<file path="config.mk">
export PLATFORM = asap7
export DESIGN_NAME = sdram_arbiter_flat
export DESIGN_NICKNAME = d
export VERILOG_FILES = /design/src/rtl/sdram_arbiter_if.sv /design/src/rtl/sdram_arbiter.sv /design/src/flat_wrapper.sv
export SDC_FILE = /design/constraint.sdc
export NUM_CORES = 1
export LEC_CHECK = 0
export ABC_AREA = 1
export BUFFER_PORTS_ARGS = -buffer_cell BUFx2_ASAP7_75t_R
export CORE_AREA = 1 1 14 19.3
export CORNER = BC
export DETAILED_ROUTE_END_ITERATION = 6
export DIE_AREA = 0 0 15 20.3
export MAX_ROUTING_LAYER = M5
export PLACE_DENSITY = 0.56
export SETUP_SLACK_MARGIN = 20.0
export SLEW_MARGIN = 40
export SYNTH_ARGS = -nofsm -noshare
export SYNTH_HDL_FRONTEND = slang
export SYNTH_SLANG_ARGS = --single-unit
</file>
<file path="constraint.sdc">
# times in ps, capacitances in fF
create_clock -name sysclk -period 540 [get_ports sysclk]
set_input_delay 27 -clock sysclk [delete_from_list [all_inputs] [get_ports sysclk]]
set_output_delay 27 -clock sysclk [all_outputs]
set_load 2 [all_outputs]
</file>
<file path="src/rtl/sdram_arbiter_if.sv">
// Request/acknowledge bundle between the PPU, CPU and loader requesters, the arbiter,
// and the single SDRAM manager port. Arbiter side is 'slave', requester/manager side is 'master'.
interface sdram_arbiter_if;
    logic        ppu_req;
    logic [24:0] ppu_addr;
    logic        ppu_ack;
    logic [7:0]  ppu_rdata;

    logic        cpu_req;
    logic        cpu_we;
    logic [24:0] cpu_addr;
    logic [7:0]  cpu_wdata;
    logic        cpu_ack;
    logic [7:0]  cpu_rdata;

    logic        ldr_req;
    logic        ldr_lh;
    logic [24:0] ldr_addr;
    logic [7:0]  ldr_data;
    logic        ldr_ack;

    logic        mem_req;
    logic        mem_we;
    logic [24:0] mem_addr;
    logic [7:0]  mem_wdata;
    logic        mem_ack;
    logic [7:0]  mem_rdata;

    logic [1:0]  grant;

    modport slave (
        input  ppu_req, ppu_addr,
        output ppu_ack, ppu_rdata,
        input  cpu_req, cpu_we, cpu_addr, cpu_wdata,
        output cpu_ack, cpu_rdata,
        input  ldr_req, ldr_lh, ldr_addr, ldr_data,
        output ldr_ack,
        output mem_req, mem_we, mem_addr, mem_wdata,
        input  mem_ack, mem_rdata,
        output grant
    );

    modport master (
        output ppu_req, ppu_addr,
        input  ppu_ack, ppu_rdata,
        output cpu_req, cpu_we, cpu_addr, cpu_wdata,
        input  cpu_ack, cpu_rdata,
        output ldr_req, ldr_lh, ldr_addr, ldr_data,
        input  ldr_ack,
        input  mem_req, mem_we, mem_addr, mem_wdata,
        output mem_ack, mem_rdata,
        input  grant
    );
endinterface

</file>
<file path="src/rtl/sdram_arbiter.sv">
// Serialises PPU/CPU/loader byte accesses onto one SDRAM manager port, PPU first with a starvation escape.
// Minimum 3 cycles per access (sample, issue until mem_ack, ack); requesters wait by holding req.
module sdram_arbiter #(
    parameter logic [24:0] CHR_BASE     = 25'h100000,
    parameter int          STARVE_LIMIT = 8
) (
    input  logic            sysclk,
    input  logic            reset,
    sdram_arbiter_if.slave  bus
);

    typedef enum logic [1:0] {
        S_IDLE  = 2'd0,
        S_ISSUE = 2'd1,
        S_ACK   = 2'd2
    } state_t;

    localparam logic [1:0] G_NONE = 2'd0;
    localparam logic [1:0] G_PPU  = 2'd1;
    localparam logic [1:0] G_CPU  = 2'd2;
    localparam logic [1:0] G_LDR  = 2'd3;
    localparam logic [7:0] LIMIT  = 8'(STARVE_LIMIT);

    state_t      state_q, state_d;
    logic [1:0]  grant_q, grant_d;
    logic        mem_req_q, mem_req_d;
    logic        mem_we_q, mem_we_d;
    logic [24:0] mem_addr_q, mem_addr_d;
    logic [7:0]  mem_wdata_q, mem_wdata_d;
    logic [7:0]  ppu_rdata_q, ppu_rdata_d;
    logic [7:0]  cpu_rdata_q, cpu_rdata_d;
    logic [7:0]  starve_q, starve_d;

    logic        others_pending;
    logic        starved;
    logic [24:0] ldr_mapped;

    assign others_pending = bus.cpu_req | bus.ldr_req;
    assign starved        = (starve_q == LIMIT) && others_pending;
    // 25-bit add: loader offsets past the top of the address space wrap around
    assign ldr_mapped     = (bus.ldr_lh ? CHR_BASE : 25'd0) + bus.ldr_addr;

    always_comb begin
        state_d     = state_q;
        grant_d     = grant_q;
        mem_req_d   = mem_req_q;
        mem_we_d    = mem_we_q;
        mem_addr_d  = mem_addr_q;
        mem_wdata_d = mem_wdata_q;
        ppu_rdata_d = ppu_rdata_q;
        cpu_rdata_d = cpu_rdata_q;
        starve_d    = starve_q;

        case (state_q)
            S_IDLE: begin
                if (!others_pending) begin
                    starve_d = 8'd0;
                end
                if (bus.ppu_req && !starved) begin
                    grant_d     = G_PPU;
                    mem_req_d   = 1'b1;
                    mem_we_d    = 1'b0;
                    mem_addr_d  = bus.ppu_addr;
                    mem_wdata_d = 8'd0;
                    state_d     = S_ISSUE;
                    if (others_pending && (starve_q != LIMIT)) begin
                        starve_d = starve_q + 8'd1;
                    end
                end else if (bus.cpu_req) begin
                    grant_d     = G_CPU;
                    mem_req_d   = 1'b1;
                    mem_we_d    = bus.cpu_we;
                    mem_addr_d  = bus.cpu_addr;
                    mem_wdata_d = bus.cpu_wdata;
                    state_d     = S_ISSUE;
                    starve_d    = 8'd0;
                end else if (bus.ldr_req) begin
                    grant_d     = G_LDR;
                    mem_req_d   = 1'b1;
                    mem_we_d    = 1'b1;
                    mem_addr_d  = ldr_mapped;
                    mem_wdata_d = bus.ldr_data;
                    state_d     = S_ISSUE;
                    starve_d    = 8'd0;
                end
            end
            S_ISSUE: begin
                if (bus.mem_ack) begin
                    mem_req_d = 1'b0;
                    state_d   = S_ACK;
                    if (grant_q == G_PPU) begin
                        ppu_rdata_d = bus.mem_rdata;
                    end
                    if ((grant_q == G_CPU) && !mem_we_q) begin
                        cpu_rdata_d = bus.mem_rdata;
                    end
                end
            end
            S_ACK: begin
                state_d = S_IDLE;
                grant_d = G_NONE;
            end
            default: begin
                state_d   = S_IDLE;
                grant_d   = G_NONE;
                mem_req_d = 1'b0;
            end
        endcase
    end

    always_ff @(posedge sysclk or negedge reset) begin
        if (!reset) begin
            state_q     <= S_IDLE;
            grant_q     <= G_NONE;
            mem_req_q   <= 1'b0;
            mem_we_q    <= 1'b0;
            mem_addr_q  <= 25'd0;
            mem_wdata_q <= 8'd0;
            ppu_rdata_q <= 8'd0;
            cpu_rdata_q <= 8'd0;
            starve_q    <= 8'd0;
        end else begin
            state_q     <= state_d;
            grant_q     <= grant_d;
            mem_req_q   <= mem_req_d;
            mem_we_q    <= mem_we_d;
            mem_addr_q  <= mem_addr_d;
            mem_wdata_q <= mem_wdata_d;
            ppu_rdata_q <= ppu_rdata_d;
            cpu_rdata_q <= cpu_rdata_d;
            starve_q    <= starve_d;
        end
    end

    assign bus.ppu_ack   = (state_q == S_ACK) && (grant_q == G_PPU);
    assign bus.cpu_ack   = (state_q == S_ACK) && (grant_q == G_CPU);
    assign bus.ldr_ack   = (state_q == S_ACK) && (grant_q == G_LDR);
    assign bus.ppu_rdata = ppu_rdata_q;
    assign bus.cpu_rdata = cpu_rdata_q;
    assign bus.mem_req   = mem_req_q;
    assign bus.mem_we    = mem_we_q;
    assign bus.mem_addr  = mem_addr_q;
    assign bus.mem_wdata = mem_wdata_q;
    assign bus.grant     = grant_q;

endmodule

</file>
<file path="src/flat_wrapper.sv">
// flat-port wrapper written by rule: the top's interface ports become plain ports
module sdram_arbiter_flat 
#(
    parameter logic [24:0] CHR_BASE     = 25'h100000,
    parameter int          STARVE_LIMIT = 8
)
  (sysclk, reset, bus_ppu_req, bus_ppu_addr, bus_ppu_ack, bus_ppu_rdata, bus_cpu_req, bus_cpu_we, bus_cpu_addr, bus_cpu_wdata, bus_cpu_ack, bus_cpu_rdata, bus_ldr_req, bus_ldr_lh, bus_ldr_addr, bus_ldr_data, bus_ldr_ack, bus_mem_req, bus_mem_we, bus_mem_addr, bus_mem_wdata, bus_mem_ack, bus_mem_rdata, bus_grant);
  sdram_arbiter_if bus_i ();
  input  logic sysclk;
  input  logic reset;
  input wire logic [$bits(bus_i.ppu_req)-1:0] bus_ppu_req;
  input wire logic [$bits(bus_i.ppu_addr)-1:0] bus_ppu_addr;
  output wire logic [$bits(bus_i.ppu_ack)-1:0] bus_ppu_ack;
  output wire logic [$bits(bus_i.ppu_rdata)-1:0] bus_ppu_rdata;
  input wire logic [$bits(bus_i.cpu_req)-1:0] bus_cpu_req;
  input wire logic [$bits(bus_i.cpu_we)-1:0] bus_cpu_we;
  input wire logic [$bits(bus_i.cpu_addr)-1:0] bus_cpu_addr;
  input wire logic [$bits(bus_i.cpu_wdata)-1:0] bus_cpu_wdata;
  output wire logic [$bits(bus_i.cpu_ack)-1:0] bus_cpu_ack;
  output wire logic [$bits(bus_i.cpu_rdata)-1:0] bus_cpu_rdata;
  input wire logic [$bits(bus_i.ldr_req)-1:0] bus_ldr_req;
  input wire logic [$bits(bus_i.ldr_lh)-1:0] bus_ldr_lh;
  input wire logic [$bits(bus_i.ldr_addr)-1:0] bus_ldr_addr;
  input wire logic [$bits(bus_i.ldr_data)-1:0] bus_ldr_data;
  output wire logic [$bits(bus_i.ldr_ack)-1:0] bus_ldr_ack;
  output wire logic [$bits(bus_i.mem_req)-1:0] bus_mem_req;
  output wire logic [$bits(bus_i.mem_we)-1:0] bus_mem_we;
  output wire logic [$bits(bus_i.mem_addr)-1:0] bus_mem_addr;
  output wire logic [$bits(bus_i.mem_wdata)-1:0] bus_mem_wdata;
  input wire logic [$bits(bus_i.mem_ack)-1:0] bus_mem_ack;
  input wire logic [$bits(bus_i.mem_rdata)-1:0] bus_mem_rdata;
  output wire logic [$bits(bus_i.grant)-1:0] bus_grant;
  assign bus_i.ppu_req = bus_ppu_req;
  assign bus_i.ppu_addr = bus_ppu_addr;
  assign bus_ppu_ack = bus_i.ppu_ack;
  assign bus_ppu_rdata = bus_i.ppu_rdata;
  assign bus_i.cpu_req = bus_cpu_req;
  assign bus_i.cpu_we = bus_cpu_we;
  assign bus_i.cpu_addr = bus_cpu_addr;
  assign bus_i.cpu_wdata = bus_cpu_wdata;
  assign bus_cpu_ack = bus_i.cpu_ack;
  assign bus_cpu_rdata = bus_i.cpu_rdata;
  assign bus_i.ldr_req = bus_ldr_req;
  assign bus_i.ldr_lh = bus_ldr_lh;
  assign bus_i.ldr_addr = bus_ldr_addr;
  assign bus_i.ldr_data = bus_ldr_data;
  assign bus_ldr_ack = bus_i.ldr_ack;
  assign bus_mem_req = bus_i.mem_req;
  assign bus_mem_we = bus_i.mem_we;
  assign bus_mem_addr = bus_i.mem_addr;
  assign bus_mem_wdata = bus_i.mem_wdata;
  assign bus_i.mem_ack = bus_mem_ack;
  assign bus_i.mem_rdata = bus_mem_rdata;
  assign bus_grant = bus_i.grant;
  sdram_arbiter #(.CHR_BASE(CHR_BASE), .STARVE_LIMIT(STARVE_LIMIT)) u_core (.sysclk(sysclk), .reset(reset), .bus(bus_i));
endmodule
</file>
==> results of run 1 <==
## registers in the layout (all words and copies together), names as in the netlist
signal / count
u_core.bus.grant: 2
u_core.starve_q: 8
u_core.state_q: 2
u_core.bus.mem_wdata: 8
u_core.bus.mem_req: 1
u_core.bus.mem_addr: 25
u_core.bus.mem_we: 1
u_core.bus.cpu_rdata: 8
u_core.bus.ppu_rdata: 8
## area by class of cell
class	instances	area [µm²]	share of cell area
Sequential cell	63	23.88	0.3029
Multi-Input combinational cell	278	27.80	0.3526
Timing Repair Buffer	208	15.34	0.1945
Tap cell	134	3.907	0.04956
Inverter	72	3.193	0.04050
Clock buffer	15	1.881	0.02385
Tie cell	63	2.756	0.03495
Clock inverter	1	0.08748	0.001109
## placed cells by master (no fill, tap or decap), drive strengths merged, types with 6 or more instances in the layout
cell	netlist	final
BUF	22	223
INV	72	73
AOI21	63	63
DFFASRHQN	63	63
TIEHI	1	63
NOR2	45	45
AO21	44	44
NAND2	40	40
AND2	36	36
AND3	22	22
OAI22	9	9
OAI21	6	6
## path summary, 6_finish.rpt
| check | endpoint | start | cells after the start |
|---|---|---|---|
| max reg2reg | u_core.bus.grant[0] | u_core.state_q[1] | 5 |
| max in group asynchronous | u_core.starve_q[5] | reset | 1 |
| max | u_core.bus.grant[0] | u_core.state_q[1] | 5 |
| min in group sysclk | u_core.bus.mem_wdata[3] | bus_cpu_wdata[3] | 4 |
| min reg2reg | u_core.bus.mem_wdata[2] | u_core.bus.mem_wdata[2] | 1 |
| min | u_core.bus.ppu_rdata[4] | reset | 1 |
## metrics by stage
stage / cells / util
floorplan: 498 / -
global placement: 773 / 0.3132
detailed placement: 775 / 0.3146
CTS: 833 / 0.3360
global route: 834 / 0.3363
finish: 834 / 0.3363
## power by group
group	total, W	switching, W	internal, W
logic	0.000501	0.000290	0.000211
clock network	0.000152	0.0000650	0.0000868
registers	0.000330	0.0000419	0.000288
## what timing repair did
action,in CTS,in global routing
hold endpoints to repair,42,1
hold buffers,42,1
gates resized for setup,0,0
setup buffers,0,0
## cells in the mapped netlist (all sizes together)
master     instances
XNOR2              1
NAND2             40
AND3              22
OAI22              9
AO22               1
AO21              44
NOR3               1
NAND3              3
AND2              36
BUF               22
INV               72
XOR2               3
OR2                3
TIEHI              1
DFFASRHQN         63
OAI21              6
AOI21             63
OA22               1
NOR2              45
## metal layers
layer | up-vias | GRT usage | part of all wire
M3 | 232 | 0.1280 | 0.51
M1 | 1832 | - | -
M4 | 117 | 0.01818 | 0.060
M5 | 0 | 0.02787 | 0.073
M7 | - | - | 0
M6 | 0 | - | 0
M2 | 2382 | 0.1129 | 0.35
## worst max-delay path: cells and delay by family (launching register included)
kind	cells	cell delay, ps
AND/OR/NAND/NOR	3	81
buffers and inverters	1	57
flip-flops	1	54
AO/OA/AOI/OAI	1	29
## kinds of logic after synthesis
logic type | share of synthesized area
flip-flops | 0.4151
XOR/XNOR | 0.01115
AO/OA/AOI/OAI | 0.2344
other | 0.0007603
buffers and inverters | 0.1009
AND/OR/NAND/NOR | 0.2377
==> results.md, run 1 <==
- For flop-to-flop paths, the worst setup slack is 276 ps.
- The M3 wire length is 743 µm.
- The clock period minus final worst setup slack is 263.7 ps.
- After routing the design area is 78.85 µm².
- Pin placement for this block handled 163 I/O pins.
- The overflow left after global routing is 0.
- The last weighted congestion value of the routability-driven placer is between 0.5 and 0.6.
- The worst setup path is launched from a flop.
- The worst setup path is captured at a flop.
- The total iterations of the first detailed-routing run is 3.
- The maximum number of buffers from clock root to sink is 2.
- The starting density of the core is 0.2454.
- At the pin with the least slew margin, the transition time is 158.2 ps.
- Across the VDD grid, the largest voltage drop is 2.182 mV.
- The horizontal die dimension is 15 µm.
- The antenna diode count is 0.
- The total detailed-routing wirelength is 1.443 mm.
- The top-area cell type share of the netlist area is 0.4151.
- The tool flagged a number of max-cap violations equal to 0.
- The number of instances in the synthesized netlist is 436.
- Setup repair after global routing left no endpoint under its margin.
- Across all hold checks on the routed design, the worst slack comes to 1.316 ps.
- Summed over all nets, wire length on M4 after detailed routing comes to roughly 87 µm.
- The detailed placement HPWL is 1.084 mm.
- The floorplan step defined a die boundary enclosing between 300 and 400 µm².
- The startpoint-to-endpoint class of the critical path is reg2reg.
- Setup slack on the critical path of the routed design comes to 276.3 ps.
- The count of vias placed by the detailed router is about 4.6k.
- Ranked by total cell area, the synthesized netlist is headed by DFFASRHQNx1_ASAP7_75t_R, AOI21x1_ASAP7_75t_R, NOR2x1_ASAP7_75t_R.
- Clock-pin slew was measured on the worst setup and hold paths at 17 ps.
- The portion of the post-synthesis area used by sequential elements is 0.4151.
- The count of yosys warnings during synthesis is 1.
- The power density normalized to cell area is 12470 mW/mm².
- In the finished design, the share of the clock period the worst path needs comes to 0.4883.
- The port buffer count is between 150 and 200.
- The biggest fanout along the worst timing path is 38.
- Among all stages on the critical path, the largest delay is contributed by INVx3_ASAP7_75t_R.
- Summing internal, switching and leakage power gives 0.0009829 W.
- The floorplan die height is 20.30 µm.
- Using the TritonRoute via totals, the vias-per-cell ratio works out to 5.471.
- OpenSTA, run right after detailed placement, puts the worst setup slack at 239.0 ps.
- Headroom to the max-slew limit came out at 0.5057.
- Data arrives at the worst endpoint at roughly 300 ps.
- The total clock buffers created by CTS is 9.
- Timing would allow up to 3793 MHz.
- The wire length of the first global-routing pass is 2.295 mm.
- The net count reported at finish is 802.
- The flow ran to the end, and the final reports show no timing, DRC or antenna violations.
- The share of post-route cells with drive strength above 1 is 0.3886.
- The number of distinct standard cells referenced by the synthesized netlist is 28.
- The post-synthesis instance area is 57.53 µm².
- Once placement finished, the instance area stood at 73.75 µm².
- The clock arrives with 2.625 ps of skew.
- The leading area contributor after synthesis is DFFASRHQNx1_ASAP7_75t_R.
- For this run, design rule violations remaining after detail routing come to 0.
- TritonCTS built the clock tree.
- Row generation in the floorplan step produced between 60 and 70 rows.
- For this run, the slowest stage of the critical path takes 57 ps.
- The area growth from synthesis to layout is 37.05%.
- The number of global-route vias before repair came to 4706.
- The number of max-slew violations in the final report is 0.
- The CTS root buffer is BUFx4_ASAP7_75t_R.
- The number of levels the H-tree was split into is 3.
- The average instance in the mapped netlist occupies 0.1320 µm².
- The critical path goes through AND2x2 > AND2x4 > INVx3 > AO21x1 > NAND2x1.
- The hold violation count in the final report is 0.
- At the later pin of the worst-skew pair, clock insertion delay measures 46 ps.
- The area of the placeable core is 234.4 µm².
- The total negative slack for setup checks is 0 ps.
- For the worst setup path, the data required time is about 570 ps.
- The final routed wire length divided by cell count is 1.730 µm.
- In this run, synthesis produced a sequential element count of 63.
- The standby leakage power is 37.12 nW.
- The count of endpoints failing setup in the final report is 0.
- The wire length on M2 is between 500 and 600 µm.
- The filler cell count in the final layout is 1233.
- Entering global routing, the biggest net connects 64 pins.
- In this run the remaining antenna-violating nets after routing total 0.
- The path type of the worst min-delay path is in2async.
- The overall routing resource usage is 0.07682.
- The detailed router finished its first iteration with 62 violations.
- The tree built by TritonCTS fans out to 63 sinks.
(Power assumes the default switching activity.)
==> run 2, diff against run 1 <==
- clock period: 540 -> 260 ps (I/O delays scaled with it)
==> run 2 against run 1 <==
Compared with the run above:
- non-clock buffer count up 96
- critical endpoint is now u_core.bus.mem_addr[4]
- via count grew 9.3%
- routed wire length rose by 6.6%
- largest cell class unchanged
- core utilization up 2.9 points
- first-iteration DRC count rose by 15%
==> results.md, run 2 (synthesized netlist as in run 1, its figures left out) <==
- At the end of the flow, the number of nets in the layout was 898.
- The via count normalized by instance count is 5.363.
- The area growth from synthesis to layout is 48.76%.
- For this configuration, the core starts out at a cell density of 0.2454.
- The first detailed-routing pass took 4 iterations.
- The path type of the worst min-delay path is in2reg.
- Static timing analysis puts the maximum clock frequency at between 4000 and 5000 MHz.
- Leaving out fill and tap cells, the most frequent cell in the layout is BUFx2_ASAP7_75t_R.
- TritonCTS built the clock tree.
- The signal on the critical path passes through AND2x2 > AND2x4 > INVx3 > AOI21x1 > AOI21x1 > BUFx2.
- The floorplan step defined a core boundary enclosing 234.4 µm².
- The cell type with the highest occurrence count on the critical path is AOI21x1_ASAP7_75t_R.
- The data arrival time of the critical path is approximately 260 ps.
- The number of sinks driven by the clock tree is 63.
- The detailed placement HPWL is 1.121 mm.
- Buffers placed on the I/O ports in this run total 162.
- The data required time of the critical path is 293 ps.
- For flop-to-flop paths, the worst setup slack is 33 ps.
- The flip-flop count of the largest register, all copies and words added is 25.
- The worst slew margin relative to its limit is 0.6874.
- Across the run, the number of max-cap violations was 0.
- The number of global-route vias before repair is 5281.
- The total clock buffers created by CTS is 9.
- In this run the worst path has a maximum fanout of 26.
- Setup repair after global routing left no endpoint under its margin.
- The count of cells in the finished layout, fillers not included, comes to 930.
- The final layout contains routed wiring with a total length of 1.538 mm.
- The share of post-route cells with drive strength above 1 is 0.4636.
- The detailed router used layers up to and including M5.
- During I/O placement, the number of pins put on the boundary was 163.
- The H-tree was split into 3 levels.
- After layout, the worst setup slack is about 33 ps.
- The hold violation count in the final report came to 0.
- In this run the deepest clock path goes through 2 buffers.
- The layout has 1224 filler cells.
- The DRC marker count from the first detailed-route iteration is 71.
- The routed design uses 93 µm of M4 wire.
- The setup path with the least slack is of type reg2reg.
- Clock tree synthesis selected as its root buffer the cell BUFx4_ASAP7_75t_R.
- The depth of the worst register-to-register path is 6.
- Of the available clock period, the critical path in the final layout requires 0.8743.
- The worst hold slack after final layout is 2.270 ps.
- The area of all sequential standard cells is 23.88 µm².
- For hold timing, the worst endpoint is u_core.bus.ppu_rdata[7].
- The final route contains about 5.0k vias.
- The overflow left after global routing is 0.
- VDD sags by at most roughly 4.5 mV.
- 0 antenna diodes ended up in the layout.
- The delay of the slowest critical-path stage is 54 ps.
- The placed instance area is 74.08 µm².
- In this run, placement finished with an instance count of between 700 and 800.
- Setup violations remaining at the end of the flow were counted as 0.
- The cell row count is 67.
- In this run the most critical hold path is launched from bus_mem_rdata[7].
- The first global-routing pass estimated approximately 2.5 mm of wire.
- Once the clock tree was built, the setup fixing pass inserted 0 buffers.
- The standby leakage power is 41.20 nW.
- The final routed wire length divided by cell count is 1.654 µm.
- The capture instance of the worst register-to-register path is u_core.bus.mem_addr[4].
- The number of max-slew violations in the final report came to 0.
- After routing the design area is 85.58 µm².
- Clock-pin slew was measured on the worst setup and hold paths at 19 ps.
- The slowest stage cell on the critical path is DFFASRHQNx1_ASAP7_75t_R.
- Counting instances, the worst hold path has a depth of 4.
- The worst slack at placement is roughly 40 ps.
- The remaining antenna violation count after routing is 0.
- The overall routing resource usage is 0.08334.
- The start of the worst register-to-register path is u_core.state_q[1].
- The wire length on M2 is 550 µm.
- Between clock sinks in the finished design, the worst skew comes to 3.247 ps.
- Entering global routing, the biggest net connects 35 pins.
- The post-detailed-route DRC marker count is 0.
- The congestion estimate from routability-driven global placement came to 0.5787.
- The power density normalized to cell area is approximately 25000 mW/mm².
- The floorplan die height is ~20 µm.
- The total negative slack for setup checks is 0 ps.
- The worst setup path is captured at a flop.
- The startpoint type of the worst setup path is a flop.
- The multi-input combinational cell area is 27.82 µm².
- At the pin with the least slew margin, the transition time is 100.0 ps.
- The clock period minus final worst setup slack is 227.3 ps.
- The top cell types in the final layout, fill and taps aside, are BUFx2_ASAP7_75t_R, INVx1_ASAP7_75t_R, AOI21x1_ASAP7_75t_R, DFFASRHQNx1_ASAP7_75t_R, TIEHIx1_ASAP7_75t_R.
- Measured along the x axis, the die boundary spans 15 µm.
- The die covers around 300 µm².
- The M3 wire length is 774 µm.
- The clock insertion delay at the later pin of the skew report is roughly 47 ps.
- The run finished with clean final reports.
-- run 2: cell type report --
cell class,count,share of cell area
tie cells,63,0.03220
multi-input cells,278,0.3250
inverters,72,0.03731
repair buffers,304,0.2615
clock buffers,10,0.01346
well taps,134,0.04566
clock inverters,6,0.005792
flip-flops and latches,63,0.2790
-- run 2: metrics by stage --
step / total power (W) / util
after floorplan: 0.001493 / -
after detailed placement: 0.001733 / 0.3160
after global routing: 0.002247 / 0.3651
after global placement: 0.001731 / 0.3160
after CTS: 0.002169 / 0.3644
final: 0.002151 / 0.3651
-- run 2: routing by layer --
metal,global-route usage,vias to the layer above
M5,0.03347,0
M3,0.1354,248
M2,0.1283,2596
M7,-,-
M4,0.01483,120
M6,-,0
M1,-,2024
-- run 2: timing repair --
action | in CTS | in global routing
hold buffers | 133 | 2
endpoints found under the hold margin | 87 | 2
endpoints found under the setup margin | 0 | 3
resized for setup | 0 | 1
-- run 2: how the worst max path moves through the flow --
stage	startpoint	to	slack, ps	cells after the start
global placement	u_core.state_q[0]	u_core.bus.ppu_rdata[4]	43	5
CTS	u_core.state_q[0]	u_core.bus.ppu_rdata[2]	25	6
global route	u_core.state_q[1]	u_core.bus.mem_addr[8]	22	6
finish	u_core.state_q[1]	u_core.bus.mem_addr[4]	33	6
floorplan	u_core.state_q[1]	u_core.starve_q[6]	76	7
detailed placement	u_core.state_q[0]	u_core.bus.ppu_rdata[2]	40	5
-- run 2: report_power, final --
| group | internal, W | switching (W) | leakage, nW |
|---|---|---|---|
| clock | 0.000122 | 0.000153 | 1.27 |
| combinational | 0.000547 | 0.000641 | 32.7 |
| sequential | 0.000598 | 0.0000890 | 7.22 |
-- run 2: worst max-delay path: cells and delay by family, from the launching register on --
family	cells	cell delay, ps
AO/OA/AOI/OAI	2	27
buffers and inverters	2	61
AND/OR/NAND/NOR	2	63
flip-flops	1	54
==> run 3, diff against run 2 <==
- CTS_BUF_LIST: unset -> BUFx4_ASAP7_75t_R
==> run 3 against run 2 <==
Compared with the run above:
- first-iteration DRC count shrank 7.0%
- worst setup slack lost 0.064 ps
- via count is essentially flat
- clock-buffer cell count shrank 1
- critical path type unchanged
- largest power group unchanged
- clock skew grew 0.068 ps
==> results.md, run 3 (synthesized netlist as in run 1, its figures left out) <==
- The run finished with clean final reports.
- In this design, the stage delay of the slowest critical-path cell is ~54 ps.
- The total negative slack for setup checks is 0 ps.
- For the worst-skew pair, the clock arrives at the later sink with an insertion delay of 47 ps.
- For this design the ratio of total power to cell area is 24890 mW/mm².
- The sequential fraction of design power is 0.323.
- Traced cell by cell, the critical path runs through AND2x2 > AND2x4 > INVx3 > AOI21x1 > AOI21x1 > BUFx2.
- STA puts the critical path data required time at just under 300 ps.
- The critical path endpoint category is a flop.
- The share of total power consumed by net switching is 0.4155.
- After floorplanning, the core was divided into 67 placement rows.
- The worst slew margin relative to its limit is 0.6797.
- For this run, the total global-route usage over all layers was measured as 0.08334.
- The non-filler instance count after layout is 930.
- In this run the register-to-register setup slack is 33 ps.
- The last weighted congestion value of the routability-driven placer is 0.5787.
- Overall power consumption after layout is estimated at between 0.002 and 0.0025 W.
- The analysis attributes to net switching a power of 0.0008833 W.
- The share of power burned in the clock network is 0.118.
- At the pin with the least slew margin, the transition time is 102.5 ps.
- Among the stages of the critical path, the cell type that occurs most often is AOI21x1_ASAP7_75t_R.
- The area growth from synthesis to layout is 48.45%.
- The number of antenna diodes in the final layout is 0.
- In the final layout, the share of cells above drive strength 1 is 0.4636.
- After detailed routing, the number of vias per cell comes to 5.361.
- The internal power of the cells is roughly 0.0012 W.
- The biggest fanout along the worst timing path is 26.
- The CTS tree is built.
- The largest clock skew in the final design is 3.315 ps.
- The H-tree was split into 3 levels.
- The cell family contributing the most delay on the critical path is simple AND/OR/NAND/NOR gates.
- The placed instance area is 74.08 µm².
- After legalization and detailed placement, the total HPWL measured 1.121 mm.
- The post-detailed-route DRC marker count is 0.
- The final layout contains around 900 nets.
- The count of buffers added on input and output ports is 162.
- The number of max-slew violations in the final report was 0.
- Timing would allow up to approximately 4400 MHz.
- The share of total power dissipated in combinational logic is 0.559.
- The startpoint-to-endpoint class of the critical path is reg2reg.
- The number of global-route vias before repair was 5281.
- Data on the critical path arrives at its endpoint at 260 ps.
- The hold violation count in the final report is 0.
- The first global-routing pass estimated 2.488 mm of wire.
- The worst path needs 227.4 ps of the cycle, external delays included.
- In the finished design, the share of the clock period the worst path needs comes to 0.8746.
- For this design the top-level I/O count stands at 163.
- The path type of the worst min-delay path is in2reg.
- The overflow left after global routing is 0.
- The startpoint type of the worst setup path is a flop.
- The number of setup buffers added after CTS is 0.
- Once layout is done, the placed cells without fillers occupy 85.41 µm².
- Counting the fill cells in the layout gives 1224.
- In the layout the commonest cells are BUFx2_ASAP7_75t_R, INVx1_ASAP7_75t_R, AOI21x1_ASAP7_75t_R, DFFASRHQNx1_ASAP7_75t_R, TIEHIx1_ASAP7_75t_R.
- The total clock buffers created by CTS is 9.
- The largest net degree at the start of global routing is 35.
- The analysis attributes to cell leakage a power of approximately 41 nW.
- The worst setup slack after layout is 32.61 ps.
- Setup repair after global routing left no endpoint under its margin.
- The combined buffer and inverter count along the critical path is 2.
- The total detailed-routing wirelength is approximately 1.5 mm.
- The maximum number of buffers from clock root to sink is 2.
- Clock tree synthesis selected as its root buffer the cell BUFx4_ASAP7_75t_R.
- The first detailed-routing pass took 4 iterations.
- The final routed wire length divided by cell count is 1.654 µm.
- The multi-input combinational cell area is about 28 µm².
- For this configuration, the core starts out at a cell density of 0.2454.
- The count of nets left with antenna violations once routing finished came out at 0.
- The number of violations of the max-capacitance limit is 0.
- The library cell used most frequently in the layout, excluding fill and tap cells, is BUFx2_ASAP7_75t_R.
- The region available for standard cell placement spans roughly 230 µm².
- The detailed router placed 4986 vias in this run.
- The DRC marker count from the first detailed-route iteration is 66.
- The die covers around 300 µm².
- The clock slew seen by the registers of the worst setup and hold paths is 19 ps.
- The count of endpoints failing setup in the final report is 0.
- For this design, the sink count on the clock tree is 63.
- The flip-flop count of the largest register, all copies and words added is 25.
- At the placement stage, the worst setup path has a slack of 40.36 ps.
- The total instance count after detailed placement is 779.
- The floorplan die height is 20.30 µm.
- The horizontal die dimension is roughly 15 µm.
- On the critical path, the stage with the largest delay is an instance of DFFASRHQNx1_ASAP7_75t_R.
- The worst vdd rail ir drop is 4.460 mV.
- In the final layout, flip-flops and latches occupy 23.88 µm².
run 3: changes by cell type in the layout (fill, tap and decap cells not counted):
cell,previous run,this run
BUFx12_ASAP7_75t_R,1,0
INVx2_ASAP7_75t_R,1,2
run 3: area by class of cell:
cell class                 instances  area share
sequential                        63      0.2796
multi-input combinational        278      0.3257
tie                               63     0.03226
tap                              134     0.04575
inverter                          72     0.03738
clock buffer                       9     0.01075
clock inverter                     7    0.006487
timing repair buffer             304      0.2620
run 3: final timing paths:
path / to / start / cells after the start
setup / recovery: u_core.bus.mem_addr[4] / u_core.state_q[1] / 6
hold / removal: u_core.bus.ppu_rdata[7] / bus_mem_rdata[7] / 4
setup reg to reg: u_core.bus.mem_addr[4] / u_core.state_q[1] / 6
hold reg to reg: u_core.bus.mem_we / u_core.bus.mem_we / 1
max in group asynchronous: u_core.bus.mem_addr[11] / reset / 5
min in group asynchronous: u_core.bus.grant[1] / reset / 4
run 3: per-layer routing:
metal  GRT usage  wire, µm  up-vias
M1             -         -     2024
M4       0.01483        94      121
M3        0.1354       774      252
M7             -         0        -
M5       0.03347       120        0
M6             -         0        0
M2        0.1283       549     2589
run 3: tightest hold or removal path: stages:
cell	delay (ps)
BUFx2_ASAP7_75t_R	10
BUFx2_ASAP7_75t_R	12
BUFx2_ASAP7_75t_R	13
AO21x1_ASAP7_75t_R	14
run 3: through the flow:
stage / utilization / hold slack, ps
floorplan: - / -3.904
global placement: 0.3160 / 27.81
detailed placement: 0.3160 / 28.07
CTS: 0.3636 / 0.1715
global route: 0.3643 / 0.3232
finish: 0.3643 / 2.250
run 3: power groups by stage:
stage               registers [W]  logic, W  clock network (W)
floorplan                0.000687  0.000806                  0
global placement         0.000698   0.00103                  0
detailed placement       0.000698   0.00103                  0
CTS                      0.000689   0.00120           0.000260
global route             0.000696   0.00126           0.000271
finish                   0.000687   0.00119           0.000251
run 3: repair_timing:
item                       CTS  global route
setup endpoints to repair    0             3
hold buffers               133             2
hold endpoints to repair    87             2
gates resized for setup      0             1
